Note: the PDK is modified. The flow below ran on IHP SG13G2 with a modified .lib file, in which the cells' delays, pin capacitances and power were randomly rescaled. The results are therefore not those of the original IHP SG13G2. The other PDK files (.lef, .gds, wire RC) are unchanged.

[src/rtl/slowclk_gen.sv]
// Slow-clock generator: a 50% duty square wave plus a one-cycle tick per period,
// with a runtime speed select, run/pause control and a button-driven single step.
module slowclk_gen #(
  parameter int SEL_W     = 2,
  parameter int BASE_LOG2 = 10,
  parameter int STEP_LOG2 = 5,
  parameter int CNT_W     = 32
) (
  input  logic             clk,
  input  logic             rst,
  input  logic [SEL_W-1:0] sw,
  input  logic             en,
  input  logic             step,
  output logic             out,
  output logic             tick
);

  localparam int NumSel  = 1 << SEL_W;
  localparam int MaxLog2 = BASE_LOG2 + STEP_LOG2 * (NumSel - 1);

  if (MaxLog2 >= CNT_W) begin : g_bad_cnt_w
    $error("slowclk_gen: CNT_W too small for the slowest half-period");
  end

  logic [CNT_W-1:0] cnt_q, cnt_d;
  logic             out_q, out_d;
  logic             tick_q, tick_d;
  logic [SEL_W-1:0] sel_q, sel_d;
  logic             step_q, step_d;
  logic [CNT_W-1:0] halfM1;

  // Terminal count for the currently latched speed.
  always_comb begin
    halfM1 = '0;
    for (int s = 0; s < NumSel; s++) begin
      if (sel_q == SEL_W'(s)) begin
        halfM1 = (CNT_W'(1) << (BASE_LOG2 + STEP_LOG2 * s)) - CNT_W'(1);
      end
    end
  end

  always_comb begin
    cnt_d  = cnt_q;
    out_d  = out_q;
    tick_d = 1'b0;
    sel_d  = sel_q;
    step_d = step;
    if (sw != sel_q) begin
      sel_d = sw;
      cnt_d = '0;
    end else if (!en) begin
      tick_d = step & ~step_q;
    end else if (cnt_q == halfM1) begin
      cnt_d  = '0;
      out_d  = ~out_q;
      tick_d = ~out_q;
    end else begin
      cnt_d = cnt_q + CNT_W'(1);
    end
  end

  // Reset re-latches the switches and button so no spurious change or step fires.
  always_ff @(posedge clk) begin
    if (rst) begin
      cnt_q  <= '0;
      out_q  <= 1'b0;
      tick_q <= 1'b0;
      sel_q  <= sw;
      step_q <= step;
    end else begin
      cnt_q  <= cnt_d;
      out_q  <= out_d;
      tick_q <= tick_d;
      sel_q  <= sel_d;
      step_q <= step_d;
    end
  end

  assign out  = out_q;
  assign tick = tick_q;

endmodule
[config.mk]
export PLATFORM = ihp-sg13g2
export DESIGN_NAME = slowclk_gen
export DESIGN_NICKNAME = d
export VERILOG_FILES = /design/src/rtl/slowclk_gen.sv
export SDC_FILE = /design/constraint.sdc
export NUM_CORES = 1
export LEC_CHECK = 0
export ABC_AREA = 1
export BUFFER_PORTS_ARGS = -buffer_cell sg13g2_buf_2
export CORE_MARGIN = 20
export CORE_UTILIZATION = 60
export DETAILED_ROUTE_END_ITERATION = 7
export GPL_TIMING_DRIVEN = 0
export LIB_FILES = /design/modified/sg13g2_stdcell_typ_1p20V_25C.lib
export PLACE_DENSITY = 0.9
export SLEW_MARGIN = 40
export SYNTH_ARGS = -nofsm -noshare
export SYNTH_HDL_FRONTEND = slang
export SYNTH_SLANG_ARGS = --single-unit
[constraint.sdc]
create_clock -name clk -period 1.2 [get_ports clk]
set_input_delay 0.12 -clock clk [delete_from_list [all_inputs] [get_ports clk]]
set_output_delay 0.12 -clock clk [all_outputs]
set_load 0.02 [all_outputs]
[ihp-sg13g2_excerpts/config.mk]
# Excerpt of ihp-sg13g2/config.mk
# A value set with ?= is a default, which the design's own settings replace.
export DONT_USE_CELLS += \
sg13g2_lgcp_1 \
sg13g2_sighold \
sg13g2_slgcp_1 \
sg13g2_dfrbp_2
export IO_PLACER_V ?= Metal2
export IO_PLACER_H ?= Metal3
export MIN_ROUTING_LAYER    ?= Metal2
export MAX_ROUTING_LAYER    ?= Metal5
[ihp-sg13g2_excerpts/tech.lef]
# Excerpt of ihp-sg13g2/lef/sg13g2_tech.lef
LAYER Metal2
  TYPE ROUTING ;
  DIRECTION VERTICAL ;
  PITCH 0.48 ;
  WIDTH 0.20 ;
END Metal2
LAYER Metal3
  TYPE ROUTING ;
  DIRECTION HORIZONTAL ;
  PITCH 0.42 ;
  WIDTH 0.20 ;
END Metal3
LAYER Metal4
  TYPE ROUTING ;
  DIRECTION VERTICAL ;
  PITCH 0.48 ;
  WIDTH 0.20 ;
END Metal4
LAYER Metal5
  TYPE ROUTING ;
  DIRECTION HORIZONTAL ;
  PITCH 0.42 ;
  WIDTH 0.20 ;
END Metal5
# Excerpt of ihp-sg13g2/lef/sg13g2_stdcell.lef
SITE CoreSite
  CLASS CORE ;
  SIZE 0.48 BY 3.78 ;
END CoreSite
[ihp-sg13g2_excerpts/setRC.tcl]
# Excerpt of ihp-sg13g2/setRC.tcl
# kohm/um and pF/um, for estimates until the routed wires are extracted.
set_layer_rc -layer Metal2 -resistance 2.53519E-03 -capacitance 1.69121E-04
set_layer_rc -layer Metal3 -resistance 1.54329E-03 -capacitance 1.82832E-04
set_layer_rc -layer Metal4 -resistance 6.31424E-04 -capacitance 1.66454E-04
set_layer_rc -layer Metal5 -resistance 6.84051E-04 -capacitance 8.57431E-05
set_wire_rc -signal -resistance 2.07259E-03 -capacitance 1.73072E-04
set_wire_rc -clock -resistance 2.48603E-03 -capacitance 1.44812E-04
[ihp-sg13g2_excerpts/modified/cells.lib]
/* modified .lib: these are not the original PDK's values */
/* Excerpt of the modified library that the flow read. Cells: for some kinds of gate, the type with
   the most total area after synthesis of run 1. It also covers part of the worst setup path after
   synthesis of run 1. Some of that path's arcs have their delay table, with only the index points
   near the path's slews and loads. Further tables are examples, with their first few index points
   only. Everything else is left out. */
/* /design/modified/sg13g2_stdcell_typ_1p20V_25C.lib (modified) */
library (sg13g2_stdcell_typ_1p20V_25C) {
  delay_model : table_lookup;
  capacitive_load_unit (1,pf);
  leakage_power_unit : "1pW";
  time_unit : "1ns";
  voltage_unit : "1V";
  nom_voltage : 1.2;
  power_lut_template (POWER_7x7ds1) {
    variable_1 : input_transition_time;
    variable_2 : total_output_net_capacitance;
  }
  lu_table_template (TIMING_DELAY_7x7ds1) {
    variable_1 : input_net_transition;
    variable_2 : total_output_net_capacitance;
  }
  power_lut_template (passive_POWER_7x1ds1) {
    variable_1 : input_transition_time;
  }
  cell (sg13g2_a21oi_1) {
    area : 9.072;
    cell_leakage_power : 68.6862;
    pin (Y) {
      direction : "output";
      function : "!((A1*A2)+B1)";
      max_capacitance : 0.3;
      timing () {
        related_pin : "A1";
        timing_sense : negative_unate;
        timing_type : combinational;
        cell_rise (TIMING_DELAY_7x7ds1) {
          index_1 ("0.0186, 0.0966");
          index_2 ("0.001, 0.0234, 0.039");
          values ( \
            "0.0464411, 0.176916, 0.266049", \
            "0.0719213, 0.20905, 0.298603" \
          );
        }
      }
    }
    pin (A1) {
      direction : "input";
      capacitance : 0.00440032;
    }
    pin (A2) {
      direction : "input";
      capacitance : 0.00445226;
    }
    pin (B1) {
      direction : "input";
      capacitance : 0.0042023;
    }
  }
  cell (sg13g2_and2_1) {
    area : 9.072;
    cell_leakage_power : 149.995;
    pin (X) {
      direction : "output";
      function : "(A*B)";
      max_capacitance : 0.3;
      timing () {
        related_pin : "A";
        timing_sense : positive_unate;
        timing_type : combinational;
        cell_rise (TIMING_DELAY_7x7ds1) {
          index_1 ("0.0186, 0.0966");
          index_2 ("0.001, 0.0234");
          values ( \
            "0.0616567, 0.125626", \
            "0.0915931, 0.156468" \
          );
        }
      }
    }
    pin (A) {
      direction : "input";
      capacitance : 0.00358501;
    }
    pin (B) {
      direction : "input";
      capacitance : 0.00357593;
    }
  }
  cell (sg13g2_buf_1) {
    area : 7.2576;
    cell_leakage_power : 110.317;
    pin (X) {
      direction : "output";
      function : "A";
      max_capacitance : 0.3;
      timing () {
        related_pin : "A";
        timing_sense : positive_unate;
        timing_type : combinational;
        cell_rise (TIMING_DELAY_7x7ds1) {
          index_1 ("0.0186, 0.0966, 0.174");
          index_2 ("0.001, 0.0234, 0.039");
          values ( \
            "0.0417488, 0.0968646, 0.133468", \
            "0.0696984, 0.125352, 0.162015", \
            "0.0871819, 0.143454, 0.180048" \
          );
        }
      }
    }
    pin (A) {
      direction : "input";
      capacitance : 0.0027387;
    }
  }
  cell (sg13g2_dfrbpq_1) {
    area : 48.9888;
    cell_leakage_power : 484.99;
    pin (Q) {
      direction : "output";
      function : "IQ";
      max_capacitance : 0.3;
      timing () {
        related_pin : "CLK";
        timing_sense : non_unate;
        timing_type : rising_edge;
        cell_rise (TIMING_DELAY_7x7ds1) {
          index_1 ("0.0186, 0.0966");
          index_2 ("0.0234, 0.039, 0.0648");
          values ( \
            "0.214909, 0.256926, 0.32664", \
            "0.251911, 0.29404, 0.363407" \
          );
        }
      }
    }
    pin (CLK) {
      direction : "input";
      capacitance : 0.00404373;
      internal_power () {
        rise_power (passive_POWER_7x1ds1) {
          index_1 ("0.0186, 0.0966");
          values ( \
            "0.0104945, 0.0101275" \
          );
        }
      }
    }
    pin (D) {
      direction : "input";
      capacitance : 0.00207265;
    }
    pin (RESET_B) {
      direction : "input";
      capacitance : 0.00742652;
    }
    ff (IQ,IQN) {
      clear : "RESET_B'";
      clocked_on : "CLK";
      next_state : "D";
    }
  }
  cell (sg13g2_inv_1) {
    area : 5.4432;
    cell_leakage_power : 71.8236;
    pin (Y) {
      direction : "output";
      function : "!(A)";
      max_capacitance : 0.3;
    }
    pin (A) {
      direction : "input";
      capacitance : 0.0041578;
    }
  }
  cell (sg13g2_inv_2) {
    area : 7.2576;
    pin (Y) {
      direction : "output";
      function : "!(A)";
      max_capacitance : 0.6;
      timing () {
        related_pin : "A";
        timing_sense : negative_unate;
        timing_type : combinational;
        cell_fall (TIMING_DELAY_7x7ds1) {
          index_1 ("0.0966, 0.174, 0.3294");
          index_2 ("0.001, 0.0468");
          values ( \
            "0.0253214, 0.0867643", \
            "0.031792, 0.111881", \
            "0.0399103, 0.149388" \
          );
        }
      }
    }
    pin (A) {
      direction : "input";
      capacitance : 0.00822858;
    }
  }
  cell (sg13g2_nand2_1) {
    area : 7.2576;
    cell_leakage_power : 55.247;
    pin (Y) {
      direction : "output";
      function : "!(A*B)";
      max_capacitance : 0.3;
      timing () {
        related_pin : "B";
        timing_sense : negative_unate;
        timing_type : combinational;
        cell_fall (TIMING_DELAY_7x7ds1) {
          index_1 ("0.0186, 0.0966");
          index_2 ("0.001, 0.0234");
          values ( \
            "0.0259451, 0.0948495", \
            "0.0441739, 0.122144" \
          );
        }
      }
      internal_power () {
        related_pin : "B";
        rise_power (POWER_7x7ds1) {
          index_1 ("0.0186, 0.0966, 0.174");
          index_2 ("0.001, 0.0234");
          values ( \
            "0.00145779, 0.00156805", \
            "0.00134379, 0.00146632", \
            "0.00143073, 0.00142023" \
          );
        }
      }
    }
    pin (A) {
      direction : "input";
      capacitance : 0.00424232;
    }
    pin (B) {
      direction : "input";
      capacitance : 0.00437784;
    }
  }
  cell (sg13g2_nor2_1) {
    area : 7.2576;
    cell_leakage_power : 66.3388;
    pin (Y) {
      direction : "output";
      function : "!(A+B)";
      max_capacitance : 0.3;
      timing () {
        related_pin : "A";
        timing_sense : negative_unate;
        timing_type : combinational;
        cell_fall (TIMING_DELAY_7x7ds1) {
          index_1 ("0.0186, 0.0966");
          index_2 ("0.001, 0.0234");
          values ( \
            "0.016597, 0.0505953", \
            "0.0339482, 0.081343" \
          );
        }
      }
      timing () {
        related_pin : "B";
        timing_sense : negative_unate;
        timing_type : combinational;
        cell_rise (TIMING_DELAY_7x7ds1) {
          index_1 ("0.0186, 0.0966, 0.174");
          index_2 ("0.001, 0.0234, 0.039");
          values ( \
            "0.0233928, 0.110803, 0.170265", \
            "0.0384901, 0.134104, 0.193631", \
            "0.046645, 0.156056, 0.216433" \
          );
        }
      }
      internal_power () {
        related_pin : "B";
        rise_power (POWER_7x7ds1) {
          index_1 ("0.0186, 0.0966, 0.174");
          index_2 ("0.001, 0.0234");
          values ( \
            "0.00191086, 0.00226826", \
            "0.0018395, 0.00205158", \
            "0.00197131, 0.00203266" \
          );
        }
      }
    }
    pin (A) {
      direction : "input";
      capacitance : 0.00346638;
    }
    pin (B) {
      direction : "input";
      capacitance : 0.00332773;
    }
  }
  cell (sg13g2_nor2_2) {
    area : 10.8864;
    pin (Y) {
      direction : "output";
      function : "!(A+B)";
      max_capacitance : 0.3;
      timing () {
        related_pin : "B";
        timing_sense : negative_unate;
        timing_type : combinational;
        cell_rise (TIMING_DELAY_7x7ds1) {
          index_1 ("0.174, 0.3294, 0.6408");
          index_2 ("0.0234, 0.039, 0.0648");
          values ( \
            "0.106665, 0.140201, 0.191274", \
            "0.135298, 0.176013, 0.233819", \
            "0.175903, 0.22897, 0.301526" \
          );
        }
      }
    }
    pin (A) {
      direction : "input";
      capacitance : 0.00661578;
    }
    pin (B) {
      direction : "input";
      capacitance : 0.00638892;
    }
  }
  cell (sg13g2_o21ai_1) {
    area : 9.072;
    cell_leakage_power : 91.1808;
    pin (Y) {
      direction : "output";
      function : "!((A1+A2)*B1)";
      max_capacitance : 0.3;
      timing () {
        related_pin : "A2";
        timing_sense : negative_unate;
        timing_type : combinational;
        cell_rise (TIMING_DELAY_7x7ds1) {
          index_1 ("0.0186, 0.0966");
          index_2 ("0.001, 0.0234");
          values ( \
            "0.0450325, 0.1666", \
            "0.067681, 0.194034" \
          );
        }
      }
    }
    pin (A1) {
      direction : "input";
      capacitance : 0.00343898;
    }
    pin (A2) {
      direction : "input";
      capacitance : 0.00340741;
    }
    pin (B1) {
      direction : "input";
      capacitance : 0.00327382;
    }
  }
  cell (sg13g2_tiehi) {
    area : 7.2576;
    cell_leakage_power : 42.3883;
    pin (L_HI) {
      direction : "output";
      function : "1";
    }
  }
  cell (sg13g2_xnor2_1) {
    area : 14.5152;
    cell_leakage_power : 107.122;
    pin (Y) {
      direction : "output";
      function : "!(A^B)";
      max_capacitance : 0.3;
      timing () {
        related_pin : "A";
        timing_sense : non_unate;
        timing_type : combinational;
        cell_rise (TIMING_DELAY_7x7ds1) {
          index_1 ("0.0186, 0.0966");
          index_2 ("0.001, 0.0234, 0.039");
          values ( \
            "0.0348135, 0.119306, 0.176862", \
            "0.0524402, 0.139893, 0.197683" \
          );
        }
      }
    }
    pin (A) {
      direction : "input";
      capacitance : 0.00736454;
    }
    pin (B) {
      direction : "input";
      capacitance : 0.00666569;
    }
  }
}
The following results are with the modified .lib, not the original.
==> Word-level counts from Yosys, hierarchy flattened <==
Cells that the tools add are included.
{ "op_classes": {"n_eq_ne": 5, "n_reduce_logical": 4, "n_mux": 9, "n_bitwise": 4, "n_addsub": 1} }
{ "ops": {"columns": ["cell", "count"], "rows": [
  ["$mux 32", 4],
  ["$add 32x1->32 const B", 1],
  ["$eq 32x32->1", 1],
  ["$mux 10", 1],
  ["$eq 2x2->1 const B", 2],
  ["$mux 2", 2],
  ["$not 1->1", 3],
  ["$reduce_and 3->1", 1],
  ["$eq 2x1->1 const B", 1],
  ["$logic_not 2->1", 1],
  ["$mux 1", 2],
  ["$ne 2x2->1", 1],
  ["$reduce_bool 2->1", 1],
  ["$reduce_or 2->1", 1],
  ["$and 1x1->1", 1]
]} }
{ "totals": {"word_cells": 28, "regBits": 37, "out_inout_bits": 2} }

==> Logic depth before layout (Yosys ltp) <==
Gate-level depths: netlist of run 1.
{ "depth": {"word_depth": 8, "ltp_mapped": 12} }

==> Least setup slack after synthesis of run 1 <==
OpenSTA, ideal clock, no wires.
{ "synth_path": {"path_type": "reg2reg", "startpoint": "register cnt_q[10]", "endpoint": "register cnt_q[23]", "arrival_time_ps": 877, "synth_period_minus_slack_ps": 990, "path_stages_with_launch": 10, "path_slack_ps": 210, "cell_sequence": "dfrbpq_1 inv_2 nor2_1 nand2_1 nor2_1 nand3_1 nor2_2 inv_2 o21ai_1 nor2_1"} }
{ "synth_between": {"elab_chain_cells": 2, "elab_cells_between_ends": 3, "cone_classes": "add/sub (1); eq/ne (1); mux (1)"} }
{ "synth_rtl": {"columns": ["item", "line_no", "text"], "rows": [
  ["start: declaration", "25", "logic [CNT_W-1:0] cnt_q, cnt_d;"],
  ["start signal: assignment", "71", "cnt_q <= cnt_d;"],
  ["$add 32x1->32 / $eq 32x32->1 (equally long branches)", "58, 53", null],
  ["$mux 32 *", "53", "end else if (cnt_q == halfM1) begin"]
]} }
Mark *: on every way between the ends. The rest lies on a longest branch, timed or not.
A chain may end at the register's enable or synchronous reset.

==> Final worst setup path of run 1 <==
{ "layout_path": {"startpoint": "register cnt_q[2]", "endpoint": "register cnt_q[24]"} }
The elaborated chain is that of the path after synthesis.

==> The excerpt's cells in the synthesized netlist of run 1 <==
{ "synth_cells_by_type": {"columns": ["lib_cell", "count", "area_um2"], "rows": [
  ["dfrbpq_1", 37, 1812.6],
  ["nor2_1", 69, 500.8],
  ["nand2_1", 43, 312.1],
  ["inv_1", 29, 157.9],
  ["buf_1", 6, 43.5],
  ["nor2_2", 4, 43.5],
  ["xnor2_1", 3, 43.5],
  ["a21oi_1", 4, 36.3],
  ["o21ai_1", 2, 18.1],
  ["inv_2", 2, 14.5],
  ["and2_1", 1, 9.1],
  ["tiehi", 1, 7.3],
  ["types not in the excerpt (10)", 71, 678.6],
  ["total", 272, 3677.8]
]} }

==> Worst setup path after synthesis of run 1, arc by arc <==
OpenSTA, ideal clock, no wires.
{ "synth_path_start": {"path_type": "reg2reg", "launch_clk_at_ns": 0.0000} }
{ "synth_arcs": {"columns": ["lib_cell", "arc", "edge_in_out", "in_slew_ns", "load_cap_pF", "cell_delay_ns", "t_out_ns"], "rows": [
  ["dfrbpq_1", "CLK->Q", "rise->rise", 0.0000, 0.0280, 0.2185, 0.2185],
  ["inv_2", "A->Y", "rise->fall", 0.1179, 0.0104, 0.0407, 0.2592],
  ["nor2_1", "A->Y", "fall->rise", 0.0285, 0.0046, 0.0435, 0.3027],
  ["nand2_1", "B->Y", "rise->fall", 0.0388, 0.0151, 0.0754, 0.3781],
  ["nor2_1", "B->Y", "fall->rise", 0.0719, 0.0091, 0.0674, 0.4454],
  ["nand3_1", "C->Y", "rise->fall", 0.0662, 0.0312, 0.1910, 0.6365],
  ["nor2_2", "B->Y", "fall->rise", 0.2021, 0.0249, 0.1151, 0.7516],
  ["inv_2", "A->Y", "rise->fall", 0.0979, 0.0106, 0.0384, 0.7900],
  ["o21ai_1", "A2->Y", "fall->rise", 0.0265, 0.0034, 0.0606, 0.8506],
  ["nor2_1", "A->Y", "rise->fall", 0.0552, 0.0021, 0.0267, 0.8773]
]} }
{ "synth_capture": {"arrival_time_ns": 0.8773, "required_ns": 1.0870, "path_slack_ns": 0.2097} }

The following results are with the modified .lib, not the original.
==> summary.md, run 1 <==
| Metric | Value |
|---|---|
| Yosys warns | 1 |
| Maximum fanout along the worst path | 4 |
| Pre-antenna DRT Iters | 4 |
| Clock transition at path regs | 40 ps |
| Cells after Synth | 272 |
| IO buf count | 7 |
| Final antenna-violating net count | 0 |
| Rel. slew slack | 92.4% |
| Layout cell share with drive strength beyond 1 | 8.71% |
| CTS sink cnt | 37 |
| Most common cell after layout, fill and taps aside | nor2_1 |
| Pins over their fanout limit | 0 |
| Area occupied by registers | 1810 um2 |
| Total global routing overflow | 0 |
| Fill cells | 301 |
| Critical Setup Path Class | reg -> reg |
| Period Utilization, post-route | 90.3% |
| Gr usage total | 5.79% |
| Hpwl dp | 4240 um |
| Die Span Y | 118 um |
| Critical path required time | 1290 ps |
| TNS Setup | 0 ps |
| FMAX | 923 MHz |
| Vias in the first global route | 1,630 |
| Routed wire per std cell | 16.6 um |
| Register area share after synthesis | 49.3% |
| Unrepaired setup endpoints after global routing | no |
| Startpoint Class | register |
| Synthesized area per cell | 13.5 um2 |
| Cell Area, Synth | 3680 um2 |
| Layout Cells excl Fill | 333 |
| Routed vias/inst | 5.18 |
| Final Hold Viols | 0 |
| Share of the synthesized area in the top cell type | 49.3% |
| Setup violators final | 0 |
| Post-route minimum period | 1080 ps |
| Initial Util | 62.6% |
| Clk root buf | buf_4 |
| Tap Cells | 0 |
| Nets | 338 |
| Initial antenna violation count | 0 |
| P per Cell Area | 544 nW/um2 |
| DR vias | 1,725 |
| CTS tree | built |
| IO Pins | 8 |
| ANT cells | 0 |
| Top post-synthesis cells by area | dfrbpq_1 49%, nor2_1 14%, nor3_1 8.6% |
| Clock Tree Buf Depth | 2 |
| Remaining DRCs | 0 |
| Clock Skew | 4.43 ps |
| Core Box Area | 5880 um2 |
| Final core occ | 71.6% |
| Worst vdd ir | 5850 uV |
| Worst-margin pin slew | 190 ps |
| Arr. time, crit path | 1170 ps |
| Htree depth | 3 |
| Area occupied by multi-input gates | 1640 um2 |
| CP endpoint kind | register |
| Final GP Congestion | 0.453 |
| Die W | 118 um |
| Final wirelength | 5540 um |
| Clock Latency Late Sink | 190 ps |
| Cell variety after synth | 22 |
| Max Slew Vio Count | 0 |
| Min-delay worst type | in -> reg |
| Die Area | 14,000 um2 |
| Cell area after layout | 4210 um2 |
| P&R area growth vs syn | 14.5% |
| Status | finished, final reports clean |
| Synth area leader | dfrbpq_1 |
| Dpl cell area | 4030 um2 |
| First-pass GRT wire length | 9080 um |
| CTS buffer count | 9 |
| Initial DRC count | 139 |
| Synthesis-stage register bit count | 37 |
| Most frequent cells in the layout | 69 x nor2_1, 43 x nand2_1, 37 x dfrbpq_1, 37 x tiehi, 35 x nor3_1 |
| Max Cap Violations | 0 |
| Leak | 91.1 nW |
| Largest net degree at the start of global routing | 9 |
| Dpl cells | 319 |
| Cell Rows | 20 |
-- kinds of logic after synthesis --
kind of cell,count (synthesis),share of synthesized area [%]
xor gates and xnor gates,3,1.18
AOI/OAI and AO/OA,6,1.48
and+or+nand+nor,188,42.0
DFF,37,49.3
buffers and inverters,37,5.87
other,1,0.197
-- per-stage QoR --
step | hold slack (ps) | setup slack (ps) | power, mW
3_5_place_dp | 213 | 39.5 | 1.69
5_1_grt | 21.8 | 8.50 | 2.36
4_1_cts | 5.35 | 24.5 | 2.30
2_1_floorplan | 151 | 210 | 1.66
6_report | 36.8 | 117 | 2.29
3_3_place_gp | 211 | 87.3 | 1.68
-- power breakdown --
group | total, mW | switching [mW] | internal [mW]
sequential | 1.59 | 0.00389 | 1.59
combinational | 0.0834 | 0.0628 | 0.0206
clock | 0.617 | 0.358 | 0.259
-- routing by layer --
metal	share of wire, %	GRT usage, %	vias to the layer above	routed length, um
Metal2	56	15.9	725	3110
Metal4	4.8	0	0	266
Metal3	39	8.27	42	2170
Metal1	-	-	958	-
Metal5	0	0	-	0
-- cells in the mapped netlist --
library cell and number:
xnor2_1 3, tiehi 1, nand4_1 1, inv_2 2
nand2b_1 3, nor2_1 69, nor2b_2 2, nor4_1 2
nor3_1 35, and2_1 1, buf_1 6, inv_1 29
a21oi_1 4, nor2b_1 17, nand3_1 6, nand3b_1 1
nand2_1 43, nor2_2 4, dfrbpq_1 37, nand2_2 2
nor3_2 2, o21ai_1 2
-- cell type report --
cell class	instances	share of cell area, %
inverter	31	4.09
tie	37	6.38
multi-input combinational	197	39.0
clock inverter	3	0.388
buffer	6	1.03
timing repair buffer	13	2.93
clock buffer	9	3.10
sequential	37	43.1
-- repair_timing --
| action | in CTS | in global routing |
|---|---|---|
| resized for setup | 0 | 0 |
| endpoints found under the setup margin | 0 | 7 |
| hold buffers | 0 | 1 |
| setup buffers | 0 | 1 |
| hold endpoints to repair | 0 | 1 |
-- state kept, by name (all words and copies together) (netlist names) --
| signal | cells |
|---|---|
| step_q | 1 |
| sel_q | 2 |
| out | 1 |
| tick | 1 |
| cnt_q | 32 |
-- worst max-delay path, cell delays in order (launching register included) --
cell and delay (ps):
dfrbpq_1 220, nand2_2 50, nor2b_2 40, nand2_1 50, nor2b_1 80, nand2_1 100, nor2_1 130, nand2_1 90
nor2_2 80, nand2_1 60, nand2_1 30, nor2_1 30
-- worst paths after layout --
| kind | from | endpoint | slack [ps] | depth (start not counted) |
|---|---|---|---|---|
| hold / removal | rst | out | 40 | 2 |
| setup reg to reg | cnt_q[2] | cnt_q[24] | 120 | 11 |
| setup / recovery | cnt_q[2] | cnt_q[24] | 120 | 11 |
| hold reg to reg | cnt_q[9] | cnt_q[9] | 270 | 2 |
No activity file was read; power rests on OpenSTA's default activity.
==> inputs of run 2 (changes only) <==
--- a/config.mk
+++ b/config.mk
@@ -8,11 +8,12 @@
 export ABC_AREA = 1
 export BUFFER_PORTS_ARGS = -buffer_cell sg13g2_buf_2
 export CORE_MARGIN = 20
-export CORE_UTILIZATION = 60
+export CORE_UTILIZATION = 50
 export DETAILED_ROUTE_END_ITERATION = 7
 export GPL_TIMING_DRIVEN = 0
 export LIB_FILES = /design/modified/sg13g2_stdcell_typ_1p20V_25C.lib
-export PLACE_DENSITY = 0.9
+export PLACE_DENSITY = 0.79
+export SETUP_SLACK_MARGIN = 0.05
 export SLEW_MARGIN = 40
 export SYNTH_ARGS = -nofsm -noshare
 export SYNTH_HDL_FRONTEND = slang
The following results are with the modified .lib, not the original.
==> run 2 against run 1 <==
  * Sequential share of layout area shrank 0.31 points
  * Critical endpoint is now cnt_q[18]
  * Clock skew is essentially flat
  * Clock power shrank 3%
  * Power shrank 0.84%
  * Via count shrank 4.7%
  * Critical path type unchanged
  * Combinational power shrank 1%
  * Global-route usage shrank 0.51 points
  * Final cell count grew 0.30%
  * Critical path depth is the same
  * Worst hold slack lost 2.5 ps
  * First-iteration DRC count shrank 48%
  * Utilization shrank 9.1 points
==> summary.md, run 2 (synthesis results as in run 1) <==
| Metric | Value |
|---|---|
| Critical Setup Path Class | reg -> reg |
| Final wirelength | 5400 um |
| Status | finished, final reports clean |
| ANT cells | 0 |
| IO Pins | 8 |
| Post-route minimum period | 1030 ps |
| CP endpoint kind | register |
| Top routing layer used | Metal4 |
| R2R cell count | 11 |
| FMAX | 970 MHz |
| Largest net degree at the start of global routing | 9 |
| Largest regs | cnt_q x32, sel_q x2 |
| CTS tree | built |
| First-pass GRT wire length | 9270 um |
| Clock Skew | 4.81 ps |
| Clock Tree Buf Depth | 2 |
| Final antenna-violating net count | 0 |
| Worst-margin pin slew | 185 ps |
| Most common cell after layout, fill and taps aside | nor2_1 |
| Core Box Area | 6780 um2 |
| Max reg flops | 32 |
| Initial DRC count | 72 |
| P&R area growth vs syn | 15.3% |
| Rel. slew slack | 92.6% |
| P per Cell Area | 536 nW/um2 |
| Cell Rows | 21 |
| Die Span Y | 126 um |
| Unrepaired setup endpoints after global routing | no |
| Remaining DRCs | 0 |
| Maximum fanout along the worst path | 4 |
| Clock transition at path regs | 40 ps |
| Most frequent cells in the layout | 68 x nor2_1, 42 x nand2_1, 37 x dfrbpq_1, 37 x tiehi, 34 x nor3_1 |
| TNS Setup | 0 ps |
| Metal4 wire len | 70 um |
| CTS buffer count | 9 |
| Period Utilization, post-route | 85.9% |
| Max Slew Vio Count | 0 |
| Clock Latency Late Sink | 200 ps |
| Htree depth | 3 |
| R2R Setup Slk | 170 ps |
| Gr usage total | 5.28% |
| Routed wire per std cell | 16.2 um |
| Setup violators final | 0 |
| Die W | 126 um |
| Metal3 routed WL | 2170 um |
| Layout cell share with drive strength beyond 1 | 10.2% |
| Max Cap Violations | 0 |
| Vias in the first global route | 1,685 |
| Routed vias/inst | 4.92 |
| Final core occ | 62.5% |
| Hold Crit Depth | 2 |
| Leak | 130 nW |
| Tap Cells | 0 |
| Arr. time, crit path | 1120 ps |
| Clk root buf | buf_4 |
| Initial antenna violation count | 0 |
| IO buf count | 7 |
| Largest Register | cnt_q |
| Wire length on Metal2 | 3160 um |
| Startpoint Class | register |
| Critical path required time | 1290 ps |
| Nets | 339 |
| Pre-antenna DRT Iters | 4 |
| Worst vdd ir | 2640 uV |
| Final Hold Viols | 0 |
| Min-delay worst type | in -> reg |
| Total global routing overflow | 0 |
| Die Area | 15,800 um2 |
| CTS sink cnt | 37 |
| Pins over their fanout limit | 0 |
| Hpwl dp | 4320 um |
| DR vias | 1,644 |
| Initial Util | 54.2% |
| Final GP Congestion | 0.463 |
## run 2: final timing paths
| path | startpoint | to |
|---|---|---|
| setup / recovery | cnt_q[0] | cnt_q[18] |
| hold / removal | rst | out |
| setup reg to reg | cnt_q[0] | cnt_q[18] |
| hold reg to reg | cnt_q[28] | cnt_q[28] |
## run 2: cell type report
cell class / count / area, um2
clock buffer: 9 / 131
clock inverter: 3 / 16.3
buffer: 6 / 43.5
timing repair buffer: 14 / 140
fill: 377 / 2540
sequential: 37 / 1810
tie: 37 / 269
inverter: 31 / 172
multi-input combinational: 197 / 1660
## run 2: critical path, cell delays in order (launching register included)
cell	delay, ps
dfrbpq_1	210
nand2_2	60
nor2_2	50
nand2_1	50
nor2b_1	80
nand2_1	110
nor2_2	100
nand2_1	80
nor2_2	80
nand3_1	70
nand2_1	30
nor2_1	20
## run 2: layer usage
metal | vias to the layer above | global-route usage, %
Metal3 | 21 | 8.17
Metal1 | 964 | -
Metal5 | - | 0
Metal2 | 659 | 13.6
Metal4 | 0 | 0
## run 2: through the flow
step | instances | hold slack (ps) | setup WS (ps) | instance area (um2) | power (mW)
finish | 334 | 34.3 | 169 | 4240 | 2.27
global route | 334 | 21.3 | 60.3 | 4240 | 2.35
global placement | 315 | 212 | 57.3 | 4000 | 1.68
floorplan | 308 | 151 | 210 | 3940 | 1.66
CTS | 332 | 2.76 | 92.4 | 4190 | 2.29
detailed placement | 319 | 212 | 32.5 | 4030 | 1.69
## run 2: what timing repair did
action,4_1_cts,5_1_grt
setup buffers,1,1
endpoints found under the setup margin,7,10
gates resized for setup,0,4
pin swaps,1,1
hold buffers,0,1
hold endpoints to repair,0,1
## run 2: power by group
part | switching [mW] | total, mW | internal [mW]
registers | 0.00378 | 1.59 | 1.59
logic | 0.0611 | 0.0822 | 0.0210
clock network | 0.340 | 0.598 | 0.258
total | 0.405 | 2.27 | 1.87
==> inputs of run 3 (changes only) <==
--- a/config.mk
+++ b/config.mk
@@ -12,8 +12,9 @@
 export DETAILED_ROUTE_END_ITERATION = 7
 export GPL_TIMING_DRIVEN = 0
 export LIB_FILES = /design/modified/sg13g2_stdcell_typ_1p20V_25C.lib
-export PLACE_DENSITY = 0.79
+export PLACE_DENSITY = 0.81
 export SETUP_SLACK_MARGIN = 0.05
+export SKIP_CTS_REPAIR_TIMING = 1
 export SLEW_MARGIN = 40
 export SYNTH_ARGS = -nofsm -noshare
 export SYNTH_HDL_FRONTEND = slang
==> constraint.sdc (replaced) <==
create_clock -name clk -period 0.9 [get_ports clk]
set_input_delay 0.09 -clock clk [delete_from_list [all_inputs] [get_ports clk]]
set_output_delay 0.09 -clock clk [all_outputs]
set_load 0.02 [all_outputs]
The following results are with the modified .lib, not the original.
==> run 3 against run 2 <==
  * The flow now finishes with violations (negative setup slack)
  * Critical path depth down 1
  * Fmax up 1.2%
  * Cell area up 14%
  * Die area unchanged
  * Register-to-register slack worse by 290 ps
  * Utilization up 8.6 points
  * Power up 40%
  * Final cell count up 8.1%
==> summary.md, run 3 (synthesis results as in run 1) <==
| Metric | Value |
|---|---|
| Dpl ws | -268 ps |
| Worst vdd ir | 5070 uV |
| Cell mode on critical path | nand3_1 |
| Initial antenna violation count | 0 |
| Clk root buf | buf_4 |
| WP buf/inv | 2 |
| Routed wire per std cell | 18.3 um |
| P per Cell Area | 660 nW/um2 |
| Total power | 3.18 mW |
| IO Pins | 8 |
| Routed vias/inst | 5.24 |
| Gr usage total | 5.24% |
| P&R area growth vs syn | 31.1% |
| Maximum fanout along the worst path | 5 |
| Clock Latency Late Sink | 200 ps |
| Rel. slew slack | 92.4% |
| Initial Util | 54.2% |
| Largest net degree at the start of global routing | 9 |
| Min-delay worst type | in -> reg |
| IO buf count | 7 |
| Crit-path cells | nand2_2, nor2_2, nand3_1, nor2b_2, nand3_1, buf_4, buf_1, nor3_2, nor2_1, nor3_1 |
| Most common cell after layout, fill and taps aside | nor2_1 |
| Cell Rows | 21 |
| Metal3 routed WL | 2680 um |
| DR vias | 1,891 |
| CP max-delay cell | dfrbpq_2 |
| Dpl cells | 319 |
| Period Utilization, post-route | 113% |
| Vias in the first global route | 1,698 |
| Layout Cells excl Fill | 361 |
| Worst-margin pin slew | 190 ps |
| WHS | 27.7 ps |
| ANT cells | 0 |
| Critical path required time | 970 ps |
| Final core occ | 71.1% |
| Fill cells | 316 |
| Failing checks | negative setup slack |
| Max Slew Vio Count | 0 |
| Startpoint Class | register |
| Remaining DRCs | 0 |
| Status | complete, but fails checks |
| Critical Path Max Stage Delay | 200 ps |
| Layout cell share with drive strength beyond 1 | 28.3% |
| Setup violators final | 22 |
| Unrepaired setup endpoints after global routing | yes |
| Hpwl dp | 4360 um |
| Largest Register | cnt_q |
| Final wirelength | 6610 um |
| Die Area | 15,800 um2 |
| Core Box Area | 6780 um2 |
| Largest regs | cnt_q x32, sel_q x2 |
| Post-route setup slack | -119 ps |
| CTS tree | built |
| TNS Setup | -1320 ps |
| Leak | 117 nW |
| Arr. time, crit path | 1090 ps |
| Die Span Y | 126 um |
| Final GP Congestion | 0.484 |
| Max Cap Violations | 0 |
| Most frequent cells in the layout | 60 x nor2_1, 37 x tiehi, 35 x nand2_1, 29 x inv_1, 28 x buf_1 |
| Clock transition at path regs | 40 ps |
| Post-route minimum period | 1020 ps |
| First-pass GRT wire length | 9270 um |
| Pre-antenna DRT Iters | 4 |
| Max reg flops | 32 |
| Delay-heaviest family, CP | simple AND/OR/NAND/NOR gates |
| Clock Skew | 7.86 ps |
| Total global routing overflow | 0 |
| Pins over their fanout limit | 0 |
| Initial DRC count | 122 |
| Final Hold Viols | 0 |
| Metal4 wire len | 294 um |
| Clock Tree Buf Depth | 2 |
| Htree depth | 3 |
| Cell area after layout | 4820 um2 |
| Tap Cells | 0 |
| Die W | 126 um |
| CTS sink cnt | 37 |
| Wire length on Metal2 | 3640 um |
| Final antenna-violating net count | 0 |
| Dpl cell area | 4050 um2 |
| FMAX | 982 MHz |
| Nets | 362 |
| CP endpoint kind | register |
| CTS buffer count | 9 |
| Critical Setup Path Class | reg -> reg |
run 3: cell types whose count changed in the layout (fill, tap and decap cells not counted), moves of 7 or more:
cell	previous run	this run
nor2_2	5	13
buf_1	9	28
nor3_1	34	20
nand2_1	42	35
dfrbpq_2	0	21
nand2_2	3	10
dfrbpq_1	37	16
nor3_2	3	17
nor2_1	68	60
run 3: cell type report:
class                      instances  area, um2  share of cell area [%]
buffer                             6       76.2                    1.58
timing repair buffer              37        412                    8.54
inverter                          31        181                    3.76
sequential                        37       1850                    38.4
multi-input combinational        197       1860                    38.5
clock buffer                      13        160                    3.31
tie                               37        269                    5.57
clock inverter                     3       16.3                   0.339
run 3: layer usage:
layer / up-vias / GRT usage (%) / part of all wire [%]
Metal1: 1018 / - / -
Metal2: 820 / 12.8 / 55
Metal3: 53 / 8.65 / 40
Metal4: 0 / 0.0896 / 4.4
Metal5: - / 0 / 0
run 3: power by group:
group | switching (mW) | internal, mW
registers | 0.00561 | 2.12
logic | 0.107 | 0.0644
clock network | 0.495 | 0.390
run 3: path summary, 6_finish.rpt:
check	from	end	slack, ps	depth (start not counted)
worst min register to register	cnt_q[28]	cnt_q[28]	270	2
worst min-delay path	sw[0]	sel_q[0]	30	2
worst max register to register	cnt_q[0]	cnt_q[22]	-120	10
worst max-delay path	cnt_q[0]	cnt_q[22]	-120	10
run 3: worst reg2reg max path: stages, from the launching register on:
cell and delay, ps:
dfrbpq_2 200, nand2_2 50, nor2_2 50, nand3_1 120
nor2b_2 80, nand3_1 70, buf_4 90, buf_1 70
nor3_2 70, nor2_1 30, nor3_1 70
